`src/rtl/multipli_param.sv`:
```
// multipli_param: iterative shift-add multiplier, signed/unsigned per op. Optional MULTIPLI_ACC_EN adds ACC/OVF.
// Latency: START accepted at edge k, S/END_MULT update at edge k+TAM, back in IDLE at k+TAM+1.
// Backpressure: START is ignored while BUSY=1; the next op can be accepted at edge k+TAM+2.
module multipli_param #(
  parameter int TAM = 8
) (
  input  logic               CLOCK,
  input  logic               RESET,
  input  logic               START,
  input  logic               SIGNED,
  input  logic [TAM-1:0]     A,
  input  logic [TAM-1:0]     B,
`ifdef MULTIPLI_ACC_EN
  input  logic               ACC,
  output logic               OVF,
`endif
  output logic [2*TAM-1:0]   S,
  output logic               BUSY,
  output logic               END_MULT
);

  localparam int W  = 2 * TAM;
  localparam int CW = $clog2(TAM);
  localparam logic [CW-1:0] LAST = CW'(TAM - 1);

  typedef enum logic [1:0] {IDLE, CALC, DONE} state_t;

  state_t          state_q, state_d;
  logic [W-1:0]    mcand_q, mcand_d;   // multiplicand, pre-extended to product width
  logic [TAM-1:0]  mplr_q, mplr_d;
  logic            sgn_q, sgn_d;
  logic [W-1:0]    acc_q, acc_d;       // partial product, never visible on S
  logic [CW-1:0]   cnt_q, cnt_d;
  logic [W-1:0]    s_q, s_d;
  logic            busy_q, busy_d;
  logic            end_q, end_d;
  logic [W-1:0]    addend;
  logic [W-1:0]    step_sum;
  logic [W-1:0]    base;
  logic [W-1:0]    final_sum;
`ifdef MULTIPLI_ACC_EN
  logic            acc_en_q, acc_en_d;
  logic            ovf_q, ovf_d;
  logic [W:0]      wide_sum;
`endif

  // Next-state: one multiplier bit per CALC cycle; MSB carries negative weight in signed mode
  always_comb begin
    state_d  = state_q;
    mcand_d  = mcand_q;
    mplr_d   = mplr_q;
    sgn_d    = sgn_q;
    acc_d    = acc_q;
    cnt_d    = cnt_q;
    s_d      = s_q;
    busy_d   = busy_q;
    end_d    = end_q;
    addend   = mcand_q << cnt_q;
    step_sum = acc_q;
    if (mplr_q[cnt_q]) begin
      if (sgn_q && (cnt_q == LAST)) step_sum = acc_q - addend;
      else                          step_sum = acc_q + addend;
    end
    // Accumulate mode folds the old S in at the end; equivalent to seeding the accumulator with it
    base = '0;
`ifdef MULTIPLI_ACC_EN
    acc_en_d = acc_en_q;
    ovf_d    = ovf_q;
    if (acc_en_q) base = s_q;
    wide_sum = {1'b0, base} + {1'b0, step_sum};
`endif
    final_sum = base + step_sum;

    case (state_q)
      IDLE: begin
        end_d  = 1'b0;
        busy_d = 1'b0;
        if (START) begin
          mcand_d = SIGNED ? {{TAM{A[TAM-1]}}, A} : {{TAM{1'b0}}, A};
          mplr_d  = B;
          sgn_d   = SIGNED;
          acc_d   = '0;
          cnt_d   = '0;
          busy_d  = 1'b1;
          state_d = CALC;
`ifdef MULTIPLI_ACC_EN
          acc_en_d = ACC;
`endif
        end
      end
      CALC: begin
        acc_d = step_sum;
        cnt_d = cnt_q + CW'(1);
        if (cnt_q == LAST) begin
          s_d     = final_sum;
          end_d   = 1'b1;
          state_d = DONE;
`ifdef MULTIPLI_ACC_EN
          // The product itself never overflows; only the S_old + product addition can
          if (sgn_q)
            ovf_d = (base[W-1] == step_sum[W-1]) && (final_sum[W-1] != base[W-1]);
          else
            ovf_d = wide_sum[W];
`endif
        end
      end
      DONE: begin
        end_d   = 1'b0;
        busy_d  = 1'b0;
        state_d = IDLE;
      end
      default: begin
        end_d   = 1'b0;
        busy_d  = 1'b0;
        state_d = IDLE;
      end
    endcase
  end

  // State register with synchronous reset that aborts any running operation
  always_ff @(posedge CLOCK) begin
    if (RESET) begin
      state_q  <= IDLE;
      mcand_q  <= '0;
      mplr_q   <= '0;
      sgn_q    <= 1'b0;
      acc_q    <= '0;
      cnt_q    <= '0;
      s_q      <= '0;
      busy_q   <= 1'b0;
      end_q    <= 1'b0;
`ifdef MULTIPLI_ACC_EN
      acc_en_q <= 1'b0;
      ovf_q    <= 1'b0;
`endif
    end else begin
      state_q  <= state_d;
      mcand_q  <= mcand_d;
      mplr_q   <= mplr_d;
      sgn_q    <= sgn_d;
      acc_q    <= acc_d;
      cnt_q    <= cnt_d;
      s_q      <= s_d;
      busy_q   <= busy_d;
      end_q    <= end_d;
`ifdef MULTIPLI_ACC_EN
      acc_en_q <= acc_en_d;
      ovf_q    <= ovf_d;
`endif
    end
  end

  assign S        = s_q;
  assign BUSY     = busy_q;
  assign END_MULT = end_q;
`ifdef MULTIPLI_ACC_EN
  assign OVF      = ovf_q;
`endif

endmodule

```
`config.mk`:
```
export PLATFORM = ihp-sg13g2
export DESIGN_NAME = multipli_param
export DESIGN_NICKNAME = d
export VERILOG_FILES = /design/src/rtl/multipli_param.sv
export SDC_FILE = /design/constraint.sdc
export NUM_CORES = 1
export LEC_CHECK = 0
export ABC_CLOCK_PERIOD_IN_PS = 3200
export BUFFER_PORTS_ARGS = -buffer_cell sg13g2_buf_2
export CAP_MARGIN = 30
export CORE_MARGIN = 24
export CORE_UTILIZATION = 50
export CTS_BUF_LIST = sg13g2_buf_8
export CTS_CLUSTER_DIAMETER = 40
export CTS_CLUSTER_SIZE = 8
export DETAILED_ROUTE_END_ITERATION = 8
export PLACE_DENSITY = 0.69
export SYNTH_ARGS = -nofsm -noshare
export SYNTH_HDL_FRONTEND = slang
export SYNTH_SLANG_ARGS = --single-unit
```
`constraint.sdc`:
```
create_clock -name CLOCK -period 3.2 [get_ports CLOCK]
set_input_delay 0.64 -clock CLOCK [delete_from_list [all_inputs] [get_ports CLOCK]]
set_output_delay 0.64 -clock CLOCK [all_outputs]
set_load 0.02 [all_outputs]
```
==> flow_metrics.tcl, run 1 <==
set metrics [dict create \
    grt_use_metal3 0.119 \
    drive_above_1_share 0.110 \
    synth.distinct_cells 40 \
    core_um2 15300 \
    cpLargestDelayFamily "simple AND/OR/NAND/NOR gates" \
    cts_root_buf "buf_8" \
    timing.fmax_mhz 328 \
    antenna_found_initial 0 \
    first_pass_iters 5 \
    io_pins 38 \
    cts_buffer_depth 2 \
    tap_cells 0 \
    synth_comb_area_leader "simple AND/OR/NAND/NOR gates" \
    rows 32 \
    cts_tree "built" \
    cp_slowest_cell "a221oi_1" \
    gr-usage-all-layers 0.0736 \
    final_common_cell "nor2_1" \
    cellLeakagePower_uw 0.416 \
    synthesis.instances 572 \
    drt-total-wl_mm 16.3 \
    grt_max_degree 17 \
    ant_nets 0 \
    skew_ns 0.0112 \
    crit_chain "buf_2 -> inv_4 -> buf_1 -> nand4_1 -> o21ai_1 -> or3_1 -> nand4_1 -> a221oi_1 -> a221oi_1 -> nor3_1 -> o21ai_1 -> buf_2 -> a221oi_1 -> xnor2_1 -> buf_2 -> and3_1 -> nor3_2 -> nor3_2" \
    ctsHoldBuffers 0 \
    cts_buffers 17 \
    routedWlPerCell_um 23.3 \
    start_util 0.523 \
    gr-usage-metal2 0.181 \
    crit_arrival_ns 3.13 \
    die_area_um2 30400 \
    worstHoldPathType "reg -> reg" \
    syn-cell-area_um2 7990 \
    regArea_um2 2790 \
    timing.final.max_slew_violations 0 \
    clock_sinks 57 \
    drc 0 \
    relSlewSlack 0.849 \
    hold_viol_final 0 \
    ir_drop_v 0.00283 \
    final.setup.tns_ns 0 \
    cp.required_ns 3.29 \
    hold-worst-slack_ns 0.288 \
    worst-setup-path-type "reg -> reg" \
    fp.dieH_um 174 \
    synth_xor_area_frac 0.0564 \
    fp.dieW_um 174 \
    fanout_violations 1 \
    worst-path-max-fanout 7 \
    fillCellCount 877 \
    tightest_slew_ns 0.379 \
    dp_hpwl_mm 13.0 \
    drtIter0Drc 284 \
    final_core_util 0.597 \
    grt_pass1_wl_mm 26.7 \
    clk_latency_ns 0.23 \
    p_per_area_nw_per_um2 225 \
    ys_seq_area_frac 0.350 \
    finalSetupViolCount 0 \
    worstSetupStartpointType "flop" \
    area_growth_syn_to_layout_pct 14.2 \
    avgSynthCellArea_um2 14.0 \
    dr_total_vias 4320 \
    rsz0062_at_grt "yes" \
    ys_ff_latch 57 \
    final_cell_mix "63 x nor2_1, 57 x dfrbpq_1, 57 x tiehi, 57 x o21ai_1, 50 x inv_1" \
    gp_congestion 0.478 \
    maxCapViolCount 0 \
    crit_path_max_incr_delay_ns 0.27 \
    clk_pin_slew_ns 0.03 \
    worst-path-buf-inv 5 \
    htreeDepth 4 \
    synth.area.mux_share 0.0539 \
    synth_compound_area_frac 0.206 \
    grt_pass1_vias 4316 \
    synth-simple-area-share 0.243 \
    viasPerCell 6.17 \
    multi_input_area_um2 4480 \
    gr-total-overflow 0 \
    end_kind "flop" \
    yosysWarnings 1 \
    grt_use_metal4 0.00159 \
    antenna_cells 0 \
    fin_nets 715 \
    layout_min_cycle_time_ns 3.05 \
    status "complete, but fails checks" \
    violations "fanout limit" \
    synth_flop_cell "dfrbpq_1" \
    finalCritPeriodShare 0.952 \
    portBuffers 37 \
    top_usage_layer "Metal2" \
]
## power breakdown
part | switching [µW] | total [µW] | internal [µW]
Sequential | 19.2 | 1020 | 1000
Clock | 225 | 617 | 392
Combinational | 251 | 417 | 167
## tightest hold or removal path, stage by stage, from the launching register on
cell	delay, ns
dfrbpq_1	0.17
nand2_1	0.04
o21ai_1	0.04
## state kept, by name, indices dropped and copies added, names as in the netlist
name	count
BUSY	1
cnt_q	3
state_q	2
END_MULT	1
S	16
sgn_q	1
mcand_q	9
mplr_q	8
acc_q	16
## final cells by class
class | instances | share of cell area
clock buffers | 17 | 0.0440
clock inverters | 7 | 0.00418
inverters | 47 | 0.0292
multi-input cells | 425 | 0.491
flip-flops and latches | 57 | 0.306
tie cells | 57 | 0.0454
repair buffers | 90 | 0.0802
## cell families (layout without fill, tap and decap cells)
kind of cell | count (synthesis) | in the layout
simple gates | 220 | 220
compound gates | 157 | 157
buf+inv | 89 | 161
flops | 57 | 57
xor+xnor | 31 | 31
mux | 17 | 17
other cells | 1 | 57
## metrics by stage
| stage | setup WS [ns] | area, µm² | total power [µW] | instances |
|---|---|---|---|---|
| floorplan | 0.616 | 8390 | 1350 | 628 |
| global placement | 0.282 | 8610 | 1420 | 669 |
| detailed placement | 0.194 | 8610 | 1430 | 669 |
| CTS | 0.136 | 9050 | 2050 | 693 |
| global route | -0.0427 | 9120 | 2150 | 700 |
| finish | 0.153 | 9120 | 2050 | 700 |
## worst paths after layout
path | slack [ns] | start | endpoint | cells after the start
setup / recovery | 0.15 | cnt_q[1] | S[13] | 18
hold / removal | 0.29 | acc_q[5] | acc_q[5] | 2
setup reg to reg | 0.15 | cnt_q[1] | S[13] | 18
hold reg to reg | 0.29 | acc_q[5] | acc_q[5] | 2
## Yosys cell counts, types with 7 or more instances
| cell | number | area share |
|---|---|---|
| a21o_1 | 13 | 0.021 |
| nor3_1 | 15 | 0.017 |
| nor2b_1 | 11 | 0.012 |
| nand2_1 | 48 | 0.044 |
| dfrbpq_1 | 57 | 0.35 |
| nand3_1 | 20 | 0.023 |
| o21ai_1 | 57 | 0.065 |
| xnor2_1 | 25 | 0.045 |
| buf_2 | 8 | 0.0091 |
| or3_1 | 7 | 0.011 |
| a22oi_1 | 28 | 0.038 |
| nor4_1 | 10 | 0.014 |
| a221oi_1 | 20 | 0.036 |
| mux2_1 | 10 | 0.023 |
| nand2b_1 | 8 | 0.0091 |
| inv_1 | 43 | 0.029 |
| a21oi_1 | 36 | 0.041 |
| nor2_1 | 63 | 0.057 |
| and2_1 | 11 | 0.012 |
| buf_1 | 25 | 0.023 |
## per-layer routing
metal | wire [µm] | share of wire
Metal2 | 8260 | 0.51
Metal5 | 31 | 0.0019
Metal3 | 7200 | 0.44
Metal4 | 797 | 0.049
## repair_timing
item,in CTS,in global routing
setup buffers,0,7
resized for setup,0,2
endpoints found under the setup margin,0,9
endpoints found under the hold margin,0,0
(Power assumes the default switching activity.)
==> inputs of run 2 (changes only) <==
--- a/config.mk
+++ b/config.mk
@@ -14,7 +14,7 @@
 export CTS_CLUSTER_DIAMETER = 40
 export CTS_CLUSTER_SIZE = 8
 export DETAILED_ROUTE_END_ITERATION = 8
-export PLACE_DENSITY = 0.69
+export PLACE_DENSITY_LB_ADDON = 0.3
 export SYNTH_ARGS = -nofsm -noshare
 export SYNTH_HDL_FRONTEND = slang
 export SYNTH_SLANG_ARGS = --single-unit
==> flow_metrics.tcl, run 2 (same netlist as run 1, synthesis figures left out) <==
set metrics [dict create \
    grt_pass1_wl_mm 26.5 \
    crit_path_max_incr_delay_ns 0.34 \
    tap_cells 0 \
    p_per_area_nw_per_um2 224 \
    violations "fanout limit" \
    worst-path-max-fanout 8 \
    ctsHoldBuffers 0 \
    wl_metal3_mm 6.69 \
    clk_latency_ns 0.23 \
    metal4WireLength_mm 1.03 \
    worstHoldPathType "reg -> reg" \
    wl_metal2_mm 8.57 \
    final.setup.tns_ns 0 \
    final_cell_mix "63 x nor2_1, 57 x tiehi, 57 x o21ai_1" \
    final_common_cell "nor2_1" \
    drive_above_1_share 0.122 \
    dp_hpwl_mm 12.7 \
    end_kind "flop" \
    timing.final.max_slew_violations 0 \
    relSlewSlack 0.829 \
    cts_tree "built" \
    crit_top_cell "a221oi_1" \
    portBuffers 37 \
    worstSetupStartpointType "flop" \
    start_util 0.523 \
    worst-path-buf-inv 3 \
    area_growth_syn_to_layout_pct 15.5 \
    grt_max_degree 17 \
    worst-setup-path-type "reg -> reg" \
    cts_buffer_depth 2 \
    die_area_um2 30400 \
    timing.fmax_mhz 330 \
    crit_arrival_ns 3.12 \
    routedWlPerCell_um 23.2 \
    fin_ws_ns 0.173 \
    hold_viol_final 0 \
    drc 0 \
    crit_chain "buf_1 -> nor2b_1 -> a22oi_1 -> o21ai_1 -> or3_1 -> nand4_1 -> a221oi_1 -> a221oi_1 -> buf_4 -> nor3_1 -> o21ai_1 -> buf_2 -> a221oi_1 -> a221oi_1 -> mux2_2 -> a21oi_1 -> o21ai_1" \
    dr_total_vias 4438 \
    ant_nets 0 \
    final_core_util 0.604 \
    drtIter0Drc 257 \
    cts_buffers 17 \
    gr-usage-all-layers 0.0729 \
    antenna_found_initial 0 \
    gr-total-overflow 0 \
    fin_nets 720 \
    antenna_cells 0 \
    viasPerCell 6.30 \
    drt-total-wl_mm 16.4 \
    gp_congestion 0.486 \
    cp_slowest_cell "a221oi_1" \
    cp.required_ns 3.29 \
    grt_pass1_vias 4297 \
    rows 32 \
    cpLargestDelayFamily "compound AO/OA/AOI/OAI gates" \
    first_pass_iters 5 \
    io_pins 38 \
    cellLeakagePower_uw 0.410 \
    clock_sinks 57 \
    fp.dieH_um 174 \
    finalCritPeriodShare 0.946 \
    fanout_violations 1 \
    skew_ns 0.0117 \
    fp.dieW_um 174 \
    core_um2 15300 \
    place_ws_ns 0.0910 \
    maxCapViolCount 0 \
    finalSetupViolCount 0 \
    cts_root_buf "buf_8" \
    clk_pin_slew_ns 0.03 \
    layout_min_cycle_time_ns 3.03 \
    tightest_slew_ns 0.430 \
    ir_drop_v 0.00263 \
    status "complete, but fails checks" \
    htreeDepth 4 \
]
==> run 2: changes by cell type in the layout (fill, tap and decap cells not counted) <==
| cell | change |
|---|---|
| buf_8 | +1 |
| buf_1 | +1 |
| buf_4 | +4 |
| dfrbpq_2 | +3 |
| nor4_2 | +1 |
| nor4_1 | -1 |
| dfrbpq_1 | -3 |
| nand2_2 | +1 |
| nand2_1 | -1 |
| buf_2 | -1 |
==> run 2: worst register-to-register path, stage delays in order, from the launching register on <==
cell and delay (ns):
dfrbpq_1 0.25, buf_1 0.17, nor2b_1 0.13, a22oi_1 0.11
o21ai_1 0.14, or3_1 0.13, nand4_1 0.22, a221oi_1 0.34
a221oi_1 0.17, buf_4 0.13, nor3_1 0.15, o21ai_1 0.09
buf_2 0.11, a221oi_1 0.23, a221oi_1 0.16, mux2_2 0.19
a21oi_1 0.09, o21ai_1 0.09
==> run 2: cell type report <==
class | instances | area [µm²]
Multi-Input combinational cell | 425 | 4490
Tie cell | 57 | 414
Fill cell | 880 | 6050
Clock inverter | 7 | 38.1
Clock buffer | 17 | 401
Timing Repair Buffer | 95 | 811
Sequential cell | 57 | 2800
Inverter | 47 | 267
==> run 2: path summary, 6_finish.rpt <==
kind | start | end | slack, ns | depth (start not counted)
setup / recovery | mcand_q[1] | acc_q[14] | 0.17 | 17
hold / removal | acc_q[5] | acc_q[5] | 0.29 | 2
setup reg to reg | mcand_q[1] | acc_q[14] | 0.17 | 17
hold reg to reg | acc_q[5] | acc_q[5] | 0.29 | 2
==> run 2: through the flow <==
stage | cells | total power (µW) | hold slack [ns] | area [µm²]
CTS | 692 | 2050 | 0.286 | 9070
detailed placement | 668 | 1430 | 0.279 | 8630
floorplan | 628 | 1350 | 0.263 | 8390
finish | 705 | 2070 | 0.288 | 9220
global route | 705 | 2170 | 0.308 | 9220
global placement | 668 | 1420 | 0.273 | 8630
==> run 2: power breakdown <==
part           internal, µW  switching [µW]
combinational           177             256
clock                   392             223
sequential             1000            20.7
==> run 2: routing by layer <==
metal	GRT usage	part of all wire	vias up
Metal1	-	-	2252
Metal2	0.190	0.52	1971
Metal3	0.109	0.41	207
Metal4	0.00145	0.063	8
Metal5	0	0.0048	-
==> run 2: what timing repair did <==
item | 4_1_cts | 5_1_grt
setup buffers | 0 | 13
endpoints found under the setup margin | 0 | 12
endpoints found under the hold margin | 0 | 0
resized for setup | 0 | 8
